--- config.mk ---
export PLATFORM = ihp-sg13g2
export DESIGN_NAME = cla_pipe_adder
export DESIGN_NICKNAME = d
export VERILOG_FILES = /design/src/rtl/cla_pkg.sv /design/src/rtl/cla_group.sv /design/src/rtl/cla_pipe_adder.sv
export SDC_FILE = /design/constraint.sdc
export NUM_CORES = 1
export LEC_CHECK = 0
export ABC_AREA = 1
export ABC_CLOCK_PERIOD_IN_PS = 1450
export BUFFER_PORTS_ARGS = -buffer_cell sg13g2_buf_2
export CAP_MARGIN = 25
export CELL_PAD_IN_SITES_DETAIL_PLACEMENT = 0
export CELL_PAD_IN_SITES_GLOBAL_PLACEMENT = 1
export CORE_UTILIZATION = 41
export CTS_BUF_LIST = sg13g2_buf_2 sg13g2_buf_4 sg13g2_buf_8
export CTS_CLUSTER_DIAMETER = 50
export DETAILED_ROUTE_END_ITERATION = 12
export PLACE_DENSITY = 0.9
export SLEW_MARGIN = 20
export SYNTH_ARGS = -nofsm -noshare
export SYNTH_HDL_FRONTEND = slang
export SYNTH_SLANG_ARGS = --single-unit
--- constraint.sdc ---
create_clock -name clk -period 1.45 [get_ports clk]
set_input_delay 0.29 -clock clk [delete_from_list [all_inputs] [get_ports clk]]
set_output_delay 0.29 -clock clk [all_outputs]
set_load 0.005 [all_outputs]
--- src/rtl/cla_pkg.sv ---
// Shared definitions for the pipelined carry-lookahead adder.
package cla_pkg;

  typedef enum logic {
    OpAdd = 1'b0,
    OpSub = 1'b1
  } op_e;

  function automatic int unsigned groups_per_stage(int unsigned width, int unsigned group,
                                                   int unsigned stages);
    return (width / group) / stages;
  endfunction

endpackage

--- src/rtl/cla_group.sv ---
// One GROUP-bit carry-lookahead block: every internal carry is a flat sum of
// generate/propagate products rather than a ripple chain.
module cla_group #(
  parameter int unsigned GROUP = 4
) (
  input  logic [GROUP-1:0] a,
  input  logic [GROUP-1:0] b,
  input  logic             cin,
  output logic [GROUP-1:0] sum,
  output logic             cout,
  output logic             cmsb
);

  logic [GROUP-1:0] w_g;
  logic [GROUP-1:0] w_p;
  logic [GROUP:0]   w_c;

  assign w_g = a & b;
  assign w_p = a ^ b;

  // c[i] = g[i-1] | p[i-1]g[i-2] | ... | p[i-1..0]cin
  always_comb begin
    logic v_t;
    w_c    = '0;
    v_t    = 1'b0;
    w_c[0] = cin;
    for (int i = 1; i <= int'(GROUP); i++) begin
      v_t = cin;
      for (int m = 0; m < i; m++) v_t = v_t & w_p[m];
      w_c[i] = v_t;
      for (int j = 0; j < i; j++) begin
        v_t = w_g[j];
        for (int m = j + 1; m < i; m++) v_t = v_t & w_p[m];
        w_c[i] = w_c[i] | v_t;
      end
    end
  end

  assign sum  = w_p ^ w_c[GROUP-1:0];
  assign cout = w_c[GROUP];
  assign cmsb = w_c[GROUP-1];

endmodule

--- src/rtl/cla_pipe_adder.sv ---
// Pipelined add/subtract unit: lookahead groups, rippling group carries, groups
// split evenly over STAGES elastic register stages with valid/ready flow control.
module cla_pipe_adder
  import cla_pkg::*;
#(
  parameter int unsigned WIDTH  = 16,
  parameter int unsigned GROUP  = 4,
  parameter int unsigned STAGES = 2
) (
  input  logic             clk,
  input  logic             rst_n,
  input  logic             in_valid,
  output logic             in_ready,
  input  logic [WIDTH-1:0] in_a,
  input  logic [WIDTH-1:0] in_b,
  input  logic             in_cin,
  input  logic             in_sub,
  output logic             out_valid,
  input  logic             out_ready,
  output logic [WIDTH-1:0] out_sum,
  output logic             out_cout,
  output logic             out_ovf
);

  localparam int unsigned GPS = groups_per_stage(WIDTH, GROUP, STAGES);
  localparam int unsigned SW  = GPS * GROUP;

  if ((WIDTH % GROUP) != 0 || ((WIDTH / GROUP) % STAGES) != 0) begin : g_bad_cfg
    $error("cla_pipe_adder: WIDTH/GROUP groups must divide evenly into STAGES");
  end

  for (genvar k = 0; k < STAGES; k++) begin : g_stage
    localparam int unsigned LO   = k * SW;
    localparam int unsigned SRCW = WIDTH - LO;

    logic [SRCW-1:0]  w_a;
    logic [SRCW-1:0]  w_b;
    logic [SW-1:0]    w_bx;
    op_e              w_mode;
    logic             w_cin;
    logic             w_vin;
    logic             w_load;
    logic             w_cout;
    logic [LO+SW-1:0] w_sum;

    logic             r_vld;
    logic             r_c;
    logic [LO+SW-1:0] r_sum;

    if (k == 0) begin : g_src
      assign w_a    = in_a;
      assign w_b    = in_b;
      assign w_mode = op_e'(in_sub);
      // Subtraction is a + ~b + 1, so the carry-in is forced high
      assign w_cin  = (w_mode == OpSub) | in_cin;
      assign w_vin  = in_valid;
    end else begin : g_src
      assign w_a           = g_stage[k-1].g_rem.r_a;
      assign w_b           = g_stage[k-1].g_rem.r_b;
      assign w_mode        = g_stage[k-1].g_rem.r_mode;
      assign w_cin         = g_stage[k-1].r_c;
      assign w_vin         = g_stage[k-1].r_vld;
      assign w_sum[LO-1:0] = g_stage[k-1].r_sum;
    end

    assign w_bx = (w_mode == OpSub) ? ~w_b[SW-1:0] : w_b[SW-1:0];

    for (genvar j = 0; j < GPS; j++) begin : g_grp
      logic w_gcin;
      logic w_gcout;
      logic w_gcm;

      if (j == 0) begin : g_ci
        assign w_gcin = w_cin;
      end else begin : g_ci
        assign w_gcin = g_grp[j-1].w_gcout;
      end

      cla_group #(
        .GROUP (GROUP)
      ) u_grp (
        .a    (w_a[j*GROUP +: GROUP]),
        .b    (w_bx[j*GROUP +: GROUP]),
        .cin  (w_gcin),
        .sum  (w_sum[LO + j*GROUP +: GROUP]),
        .cout (w_gcout),
        .cmsb (w_gcm)
      );
    end

    assign w_cout = g_grp[GPS-1].w_gcout;

    // A stage loads when empty or when its content leaves this cycle
    if (k == STAGES - 1) begin : g_ld
      assign w_load = !r_vld || out_ready;
    end else begin : g_ld
      assign w_load = !r_vld || g_stage[k+1].w_load;
    end

    always_ff @(posedge clk or negedge rst_n) begin
      if (!rst_n) begin
        r_vld <= 1'b0;
        r_c   <= 1'b0;
        r_sum <= '0;
      end else if (w_load) begin
        r_vld <= w_vin;
        if (w_vin) begin
          r_c   <= w_cout;
          r_sum <= w_sum;
        end
      end
    end

    if (k < STAGES - 1) begin : g_rem
      localparam int unsigned REMW = SRCW - SW;
      logic [REMW-1:0] r_a;
      logic [REMW-1:0] r_b;
      op_e             r_mode;

      always_ff @(posedge clk or negedge rst_n) begin
        if (!rst_n) begin
          r_a    <= '0;
          r_b    <= '0;
          r_mode <= OpAdd;
        end else if (w_load && w_vin) begin
          r_a    <= w_a[SRCW-1:SW];
          r_b    <= w_b[SRCW-1:SW];
          r_mode <= w_mode;
        end
      end
    end else begin : g_out
      logic r_ovf;

      always_ff @(posedge clk or negedge rst_n) begin
        if (!rst_n) begin
          r_ovf <= 1'b0;
        end else if (w_load && w_vin) begin
          r_ovf <= w_cout ^ g_grp[GPS-1].w_gcm;
        end
      end
    end
  end

  assign in_ready  = g_stage[0].w_load;
  assign out_valid = g_stage[STAGES-1].r_vld;
  assign out_sum   = g_stage[STAGES-1].r_sum;
  assign out_cout  = g_stage[STAGES-1].r_c;
  assign out_ovf   = g_stage[STAGES-1].g_out.r_ovf;

endmodule

==> results.md, run 1 <==
- Max_slew headroom: 0.918
- Post-synth net total: 279
- Sequential-to-total area share from yosys stat: 0.508
- Tap cell count: 0
- Largest net degree at the start of global routing: 9
- Die Ht: 139 um
- Layout Nets: 387
- H-tree depth: 3
- Core Footprint: 10600 um2
- Clock-pin slew on the worst setup and hold paths: 0.04 ns
- Max Cap Violations: 0
- GRT Overall Usage: 0.0515
- Initial Util: 0.419
- Final hold vios: 0
- Max frequency: 0.703 GHz
- DR iter-0 viols: 77
- Setup ws final: 0.0277 ns
- IO Pins: 58
- # port buffers: 57
- Crit path kind: flip-flop to flip-flop
- Pwr dens: 728 nW/um2
- Final period utilization: 0.981
- Max VDD drop: 0.00509 V
- CTS tree: done
- Vias: 1761
- CP max FO: 4
- WP data arrival: 1.53 ns
- Die W: 139 um
- Pre-CTS setup slack: -0.0994 ns
- Tightest Pin Transition: 0.205 ns
- Final Setup Violations: 0
- Max clock buf depth: 2
- Synth cell types: 23
- First-pass GRT wire length: 11.0 mm
- Vias in the first global route: 1886
- Hold crit path type: primary input to flip-flop
- Synthesized area: 4440 um2
- Ratio of cells with drive above 1 in the final layout: 0.304
- CTS Hold Buffers Added: 0
- Routed wire length: 7.00 mm
- Yosys reg bits: 46
- Max-fanout violation count: 0
- CP cell instances: xnor2_1 -> nand2_2 -> a21oi_2 -> o21ai_1 -> nand2_1 -> nand2_2 -> nand2_2 -> nand2_2 -> nand2_2 -> nand2_2 -> nand2_2 -> nand2_2 -> nand2_2 -> nand2_2 -> nand2_2 -> nand3_1 -> nand2_1
- RSZ-0062 raised after global routing: yes
- Row count: 27
- Crit-path max cell delay: 0.22 ns
- Post-Synthesis Cells: 241
- DRC: 0
- Slowest CP cell: dfrbpq_2
- Static leakage: 357 nW
- Clock skew after layout: 0.00407 ns
- Wirelength per Cell: 20.1 um
- DRT antenna net count: 0
- Fin crit period: 1.42 ns
- Sink Count: 46
- RD Place Congestion: 0.493
- Avg Vias per Cell: 5.05
- Critical path capture point type: flip-flop
- Warnings from Yosys: 1
- R2r worst-path depth: 17
- Pins over their slew limit: 0
- Worst-Skew Late Latency: 0.23 ns
- Detailed Place HPWL: 5.78 mm
- Area grow syn2layout: 20.3%
- Fill cell count: 619
- CP Launch Type: flip-flop
- Root buffer cell: buf_4
- Gr ovfl total: 0
- Critical Path RT: 1.56 ns
- Initial antenna violation count: 0
- Worst hold path depth: 3
- TritonCTS Buffers: 9
- Setup TNS: 0 ns
- Most used cell, CP: nand2_2
- Die area: 19300 um2
- Syn avg cell area: 18.4 um2
- Diode count: 0
- Wire length on Metal3: 2.94 mm
- Outcome: completed
- Metal4 wire len: 54 um
- Wire length on Metal2: 4.01 mm
- First-pass DRT Iterations: 4
==> layer usage <==
layer / share of wire / track usage
Metal5: 0 / 0
Metal4: 0.0077 / 0
Metal3: 0.42 / 0.0771
Metal2: 0.57 / 0.136
==> path summary, 6_finish.rpt <==
path,startpoint,end,slack [ns]
worst max-delay path,g_stage[0].g_rem.r_mode$_DFFE_PN0P_,out_ovf$_DFFE_PN0P_,0.03
worst min-delay path,in_a[8],g_stage[0].g_rem.r_a[0]$_DFFE_PN0P_,0.24
worst max register to register,g_stage[0].g_rem.r_mode$_DFFE_PN0P_,out_ovf$_DFFE_PN0P_,0.03
worst min register to register,out_sum[1]$_DFFE_PN0P_,out_sum[1]$_DFFE_PN0P_,0.30
max in group asynchronous,rst_n,g_stage[0].r_sum[3]$_DFFE_PN0P_,0.75
min in group asynchronous,rst_n,out_sum[11]$_DFFE_PN0P_,0.28
==> flip-flops by register name (all words and copies together), names as in the netlist <==
| register | cells |
|---|---|
| g_stage.g_rem.r_b | 8 |
| out_ovf | 1 |
| g_stage.r_sum | 8 |
| g_stage.g_rem.r_mode | 1 |
| out_cout | 1 |
| g_stage.r_c | 1 |
| g_stage.g_rem.r_a | 8 |
| g_stage.r_vld | 1 |
| out_sum | 16 |
| out_valid | 1 |
==> critical path, delay by kind of cell, from the launching register on <==
family / cells / cell delay [ns]
and+or+nand+nor: 14 / 0.80
AOI/OAI and AO/OA: 2 / 0.16
DFF: 1 / 0.22
xor gates and xnor gates: 1 / 0.14
==> synth_stat cells <==
library cell,number,area share
dfrbpq_1,46,0.51
nand2_1,33,0.054
nand2_2,26,0.064
xor2_1,23,0.075
mux2_1,20,0.082
xnor2_1,18,0.059
a21oi_1,16,0.033
nor2_1,15,0.025
inv_1,10,0.012
nand3_1,7,0.014
o21ai_1,7,0.014
nand2b_1,3,0.0061
a21o_1,2,0.0057
a21oi_2,2,0.0065
buf_1,2,0.0033
buf_8,2,0.011
nor2_2,2,0.0049
nor2b_1,2,0.0041
buf_16,1,0.010
buf_2,1,0.0020
buf_4,1,0.0033
inv_2,1,0.0016
or2_1,1,0.0020
==> final cells by class <==
| class | count | area (um2) | area share |
|---|---|---|---|
| clock buffer | 9 | 131 | 0.0245 |
| multi-input combinational | 177 | 2000 | 0.374 |
| sequential | 46 | 2260 | 0.422 |
| timing repair buffer | 104 | 885 | 0.166 |
| inverter | 11 | 61.7 | 0.0116 |
| clock inverter | 2 | 10.9 | 0.00204 |
==> cells in the final DEF, fill, tap and decap left out <==
cell,n
nand2_1,32
dfrbpq_1,45
xor2_1,23
a21oi_2,2
xnor2_1,18
buf_4,9
a21oi_1,16
mux2_1,20
buf_8,1
buf_2,63
nor2_2,2
nor2b_1,2
nor2_1,15
nand2_2,27
or2_1,1
inv_2,1
nand3_1,7
nand2b_1,3
dfrbpq_2,1
o21ai_1,7
a21o_1,2
inv_1,12
buf_1,40
==> cells by family after synthesis <==
kind of cell / Yosys count / share of synthesized area
mux: 20 / 0.0818
buf+inv: 18 / 0.0433
flops: 46 / 0.508
compound gates: 27 / 0.0593
simple gates: 89 / 0.174
xor+xnor: 41 / 0.134
==> metrics by stage <==
| stage | power (mW) | cells | utilization | instance area (um2) | hold slack (ns) |
|---|---|---|---|---|---|
| CTS | 3.89 | 344 | 0.499 | 5290 | 0.224 |
| finish | 3.89 | 349 | 0.505 | 5340 | 0.235 |
| floorplan | 3.00 | 241 | - | 4460 | 0.271 |
| detailed placement | 3.39 | 332 | 0.485 | 5130 | 0.282 |
| global route | 4.10 | 349 | 0.505 | 5340 | 0.224 |
| global placement | 3.35 | 332 | 0.485 | 5130 | 0.278 |
==> power breakdown <==
part | switching (mW) | internal (mW)
sequential | 0.134 | 2.19
combinational | 0.500 | 0.565
clock | 0.264 | 0.232
total | 0.898 | 2.99
==> repair_timing <==
item,CTS,global route
pin swaps,3,5
gates resized for setup,2,2
endpoints found under the setup margin,3,3
setup buffers,1,5
No activity file was read; power rests on OpenSTA's default activity.
==> run 2: changes to the inputs <==
--- a/config.mk
+++ b/config.mk
@@ -6,16 +6,16 @@
 export NUM_CORES = 1
 export LEC_CHECK = 0
 export ABC_AREA = 1
-export ABC_CLOCK_PERIOD_IN_PS = 1450
+export ABC_CLOCK_PERIOD_IN_PS = 1600
 export BUFFER_PORTS_ARGS = -buffer_cell sg13g2_buf_2
 export CAP_MARGIN = 25
 export CELL_PAD_IN_SITES_DETAIL_PLACEMENT = 0
 export CELL_PAD_IN_SITES_GLOBAL_PLACEMENT = 1
-export CORE_UTILIZATION = 41
+export CORE_UTILIZATION = 45
 export CTS_BUF_LIST = sg13g2_buf_2 sg13g2_buf_4 sg13g2_buf_8
 export CTS_CLUSTER_DIAMETER = 50
 export DETAILED_ROUTE_END_ITERATION = 12
-export PLACE_DENSITY = 0.9
+export PLACE_DENSITY = 0.93
 export SLEW_MARGIN = 20
 export SYNTH_ARGS = -nofsm -noshare
 export SYNTH_HDL_FRONTEND = slang
==> constraint.sdc (replaced) <==
create_clock -name clk -period 1.6 [get_ports clk]
set_input_delay 0.32 -clock clk [delete_from_list [all_inputs] [get_ports clk]]
set_output_delay 0.32 -clock clk [all_outputs]
set_load 0.005 [all_outputs]
==> run 2 against run 1 <==
Critical path depth unchanged. Clock-buffer cell count unchanged. Non-clock buffer count decreased by 18. Maximum frequency decreased by 1.6%. Critical path type unchanged.
==> results.md, run 2 (synthesized netlist as in run 1, its figures left out) <==
- CTS tree: done
- Critical path capture point type: flip-flop
- Avg Vias per Cell: 5.20
- Final Non-Filler Cells: 331
- Largest register FFs: 16
- Core Footprint: 9340 um2
- Outcome: completed
- Commonest cells after routing, fill and taps aside: 61 x buf_2, 45 x dfrbpq_1, 33 x nand2_1
- Max VDD drop: 0.00392 V
- Max_slew headroom: 0.916
- RD Place Congestion: 0.503
- CP cell instances: xnor2_1 -> xnor2_1 -> o21ai_1 -> nand2_1 -> nand2_2 -> nand2_2 -> nand2_2 -> nand2_2 -> nand2_2 -> nand2_2 -> nand2_2 -> nand2_2 -> nand2_2 -> nand2_2 -> nand2_2 -> nand2_2 -> nand2_2
- Max-fanout violation count: 0
- GRT Overall Usage: 0.0575
- First-pass DRT Iterations: 4
- CP delay by family, top: simple AND/OR/NAND/NOR gates
- Area grow syn2layout: 17.2%
- H-tree depth: 3
- DRT antenna net count: 0
- DRC: 0
- Vias in the first global route: 1823
- Routed wire length: 7.15 mm
- Initial Util: 0.475
- DR iter-0 viols: 102
- TritonCTS Buffers: 9
- Final period utilization: 0.903
- Vias: 1720
- Grt Metal2 use: 0.153
- Die area: 18000 um2
- Final hold vios: 0
- Layout Nets: 369
- Max clock buf depth: 2
- Grt peak-use layer: Metal2
- Final core utilization: 0.557
- Commonest non-fill, non-tap cell in the layout: buf_2
- Fill cell count: 516
- Tap cell count: 0
- WP data arrival: 1.56 ns
- Row count: 25
- Critical Path RT: 1.72 ns
- Largest net degree at the start of global routing: 9
- Hold crit path type: primary input to flip-flop
- Sink Count: 46
- Diode count: 0
- Max Cap Violations: 0
- # port buffers: 57
- First-pass GRT wire length: 11.3 mm
- Most used cell, CP: nand2_2
- Crit path kind: flip-flop to flip-flop
- Wirelength per Cell: 21.6 um
- Ratio of cells with drive above 1 in the final layout: 0.311
- Placed cells: 314
- Pwr dens: 672 nW/um2
- CTS Hold Buffers Added: 0
- Fin crit period: 1.45 ns
- Clock skew after layout: 0.00409 ns
- Max frequency: 0.692 GHz
- WP buf/inv: 0
- Static leakage: 288 nW
- Worst-Skew Late Latency: 0.23 ns
- Root buffer cell: buf_4
- IO Pins: 58
- Die W: 134 um
- Pins over their slew limit: 0
- CP max FO: 5
- Metal3 GRT Util: 0.0854
- GRT Metal4 Usage: 0
- Final Setup Violations: 0
- Gr ovfl total: 0
- Die Ht: 134 um
- Tightest Pin Transition: 0.210 ns
- Crit-path max cell delay: 0.22 ns
- Detailed Place HPWL: 5.86 mm
- CP Launch Type: flip-flop
- Clock-pin slew on the worst setup and hold paths: 0.04 ns
- Initial antenna violation count: 0
- Slowest CP cell: dfrbpq_2
## run 2: per-stage QoR
stage	setup slack [ns]	power, mW	cell area, um2	hold WS, ns	setup TNS, ns
final	0.155	3.50	5200	0.274	0
after detailed placement	-0.0125	3.06	5020	0.284	-0.0125
after global routing	-0.000354	3.70	5200	0.249	-0.000354
after global placement	0.0468	3.02	5020	0.281	0
after floorplan	0.105	2.72	4440	0.271	0
after CTS	0.0555	3.51	5160	0.261	0
## run 2: repair_timing
action,in CTS,in global routing
setup buffers,0,6
setup endpoints to repair,0,3
gates resized for setup,0,1
## run 2: final cells by class
cell class	count	area, um2	area share
Clock buffer	9	131	0.0251
Inverter	11	61.7	0.0119
Clock inverter	2	10.9	0.00209
Sequential cell	46	2260	0.434
Multi-Input combinational cell	177	1990	0.383
Timing Repair Buffer	86	751	0.144
## run 2: final timing paths
kind,from,end,slack [ns],cells past startpoint
setup / recovery,g_stage[0].g_rem.r_mode$_DFFE_PN0P_,out_cout$_DFFE_PN0P_,0.15,17
hold / removal,in_a[10],g_stage[0].g_rem.r_a[2]$_DFFE_PN0P_,0.27,3
setup reg to reg,g_stage[0].g_rem.r_mode$_DFFE_PN0P_,out_cout$_DFFE_PN0P_,0.15,17
hold reg to reg,g_stage[0].r_sum[7]$_DFFE_PN0P_,g_stage[0].r_sum[7]$_DFFE_PN0P_,0.30,2
max in group asynchronous,rst_n,out_valid$_DFFE_PN0P_,0.80,3
min in group asynchronous,rst_n,g_stage[0].g_rem.r_b[3]$_DFFE_PN0P_,0.33,1
## run 2: report_power, final
| group | switching (mW) | internal (mW) | total (mW) |
|---|---|---|---|
| Combinational | 0.444 | 0.489 | 0.933 |
| Sequential | 0.130 | 1.99 | 2.12 |
| Clock | 0.238 | 0.210 | 0.448 |
## run 2: worst min-delay path: stages
cell,delay [ns]
buf_2,0.06
nor2_1,0.06
a21oi_1,0.03
## run 2: per-layer routing
layer | up-vias | routed length (um)
Metal4 | 0 | 55
Metal2 | 710 | 4200
Metal1 | 993 | -
Metal3 | 17 | 2900
Metal5 | - | 0
==> run 3: changes to the inputs <==
--- a/config.mk
+++ b/config.mk
@@ -7,7 +7,7 @@
 export LEC_CHECK = 0
 export ABC_AREA = 1
 export ABC_CLOCK_PERIOD_IN_PS = 1600
-export BUFFER_PORTS_ARGS = -buffer_cell sg13g2_buf_2
+export BUFFER_PORTS_ARGS = -buffer_cell sg13g2_buf_4
 export CAP_MARGIN = 25
 export CELL_PAD_IN_SITES_DETAIL_PLACEMENT = 0
 export CELL_PAD_IN_SITES_GLOBAL_PLACEMENT = 1
==> run 3 against run 2 <==
Die area unchanged. First-iteration DRC count rose by 7.8%. Clock power hardly changed. Critical path type unchanged. Global-route usage decreased by 0.11 points. Register-to-register slack hardly changed. Sequential share of layout area down 1.9 points. Core utilization up 2.5 points. Cell count shrank 2.1%. Non-clock buffer count decreased by 7.
==> results.md, run 3 (synthesized netlist as in run 1, its figures left out) <==
- IO Pins: 58
- Avg Vias per Cell: 5.29
- Die area: 18000 um2
- WP buf/inv: 0
- Tap cell count: 0
- GRT Overall Usage: 0.0564
- Max_slew headroom: 0.912
- Final hold vios: 0
- Pins over their slew limit: 0
- Critical path origin: g_stage[0].g_rem.r_mode$_DFFE_PN0P_
- First-pass GRT wire length: 11.2 mm
- Initial Util: 0.475
- Diode count: 0
- DRT antenna net count: 0
- Hold crit path type: primary input to flip-flop
- CP max FO: 5
- Die W: 134 um
- Critical Path RT: 1.72 ns
- Commonest non-fill, non-tap cell in the layout: buf_4
- Setup ws final: 0.151 ns
- Worst-Skew Late Latency: 0.23 ns
- First-pass DRT Iterations: 4
- Slowest CP cell: dfrbpq_2
- Clock-pin slew on the worst setup and hold paths: 0.05 ns
- Design area: 5440 um2
- Max frequency: 0.690 GHz
- Ratio of cells with drive above 1 in the final layout: 0.302
- Area grow syn2layout: 22.5%
- Static leakage: 281 nW
- CTS tree: done
- Post-Place Cell Area: 5290 um2
- Core Footprint: 9340 um2
- Final Non-Filler Cells: 324
- Sink Count: 46
- Outcome: completed
- Pre-CTS setup slack: 0.00663 ns
- CP delay by family, top: simple AND/OR/NAND/NOR gates
- Max VDD drop: 0.00417 V
- Largest register FFs: 16
- Max-fanout violation count: 0
- # port buffers: 57
- Placed cells: 312
- Root buffer cell: buf_4
- WP data arrival: 1.56 ns
- Max clock buf depth: 2
- Setup TNS: 0 ns
- Hold path startpoint: in_a[8]
- Gr ovfl total: 0
- Most used cell, CP: nand2_2
- Final period utilization: 0.906
- DR iter-0 viols: 110
- H-tree depth: 3
- RD Place Congestion: 0.501
- CP Launch Type: flip-flop
- Layout Nets: 362
- Initial antenna violation count: 0
- Vias: 1713
- Detailed Place HPWL: 5.75 mm
- Crit path kind: flip-flop to flip-flop
- RR Startpoint: g_stage[0].g_rem.r_mode$_DFFE_PN0P_
- Tightest Pin Transition: 0.221 ns
- Max Cap Violations: 0
- Fin crit period: 1.45 ns
- TritonCTS Buffers: 9
- Commonest cells after routing, fill and taps aside: 66 x buf_4, 45 x dfrbpq_1, 33 x nand2_1
- Row count: 25
- Vias in the first global route: 1871
- RSZ-0062 raised after global routing: no
- Clock skew after layout: 0.00727 ns
- Pwr dens: 659 nW/um2
- CP cell instances: xnor2_1 -> nand2_2 -> a21oi_2 -> o21ai_1 -> nand2_1 -> nand2_2 -> nand2_2 -> nand2_2 -> nand2_2 -> nand2_2 -> nand2_2 -> nand2_2 -> nand2_2 -> nand2_2 -> nand2_1 -> nand3_1 -> nand2_1
- Final Setup Violations: 0
- DRC: 0
- Wirelength per Cell: 21.3 um
- Critical path capture point type: flip-flop
- Die Ht: 134 um
- Routed wire length: 6.91 mm
- Crit-path max cell delay: 0.22 ns
- Largest net degree at the start of global routing: 9
-- run 3: cell types whose count changed in the layout (fill, tap and decap cells not counted) --
cell	change
buf_8	-1
buf_1	-2
buf_2	-61
buf_4	+57
-- run 3: worst paths after layout --
check | to | slack [ns] | cells past startpoint
setup reg to reg | out_ovf$_DFFE_PN0P_ | 0.15 | 17
max in group asynchronous | out_sum[3]$_DFFE_PN0P_ | 0.92 | 3
min in group asynchronous | g_stage[0].g_rem.r_b[1]$_DFFE_PN0P_ | 0.29 | 1
hold reg to reg | out_sum[1]$_DFFE_PN0P_ | 0.30 | 2
setup / recovery | out_ovf$_DFFE_PN0P_ | 0.15 | 17
hold / removal | g_stage[0].g_rem.r_a[0]$_DFFE_PN0P_ | 0.27 | 3
-- run 3: area by class of cell --
| cell class | count | area (um2) |
|---|---|---|
| clock inverter | 2 | 10.9 |
| clock buffer | 9 | 131 |
| timing repair buffer | 79 | 987 |
| inverter | 11 | 61.7 |
| multi-input combinational | 177 | 1990 |
| sequential | 46 | 2260 |
| fill | 500 | 3910 |
-- run 3: timing repair --
item | in CTS | in global routing
endpoints found under the setup margin | 0 | 3
resized for setup | 0 | 1
setup buffers | 0 | 1
hold buffers | 0 | 0
-- run 3: layer usage --
layer	global-route usage	vias to the layer above	routed length, um	part of all wire
Metal1	-	977	-	-
Metal2	0.148	732	3930	0.57
Metal3	0.0852	4	2930	0.42
Metal4	0	0	43	0.0062
Metal5	0	-	0	0
-- run 3: through the flow --
| stage | util | total power [mW] | hold slack [ns] |
|---|---|---|---|
| 2_1_floorplan | - | 2.72 | 0.271 |
| 3_3_place_gp | 0.566 | 3.14 | 0.284 |
| 3_5_place_dp | 0.566 | 3.16 | 0.285 |
| 4_1_cts | 0.581 | 3.61 | 0.266 |
| 5_1_grt | 0.582 | 3.78 | 0.250 |
| 6_report | 0.582 | 3.58 | 0.269 |
-- run 3: worst reg2reg max path: cells and delay by family, from the launching register on --
kind / cells / stage delay (ns)
and+or+nand+nor: 14 / 0.79
DFF: 1 / 0.22
AOI/OAI and AO/OA: 2 / 0.18
xor gates and xnor gates: 1 / 0.14
-- run 3: report_power, final --
| group | switching (mW) | internal (mW) |
|---|---|---|
| combinational | 0.433 | 0.580 |
| clock | 0.239 | 0.210 |
| sequential | 0.133 | 1.99 |
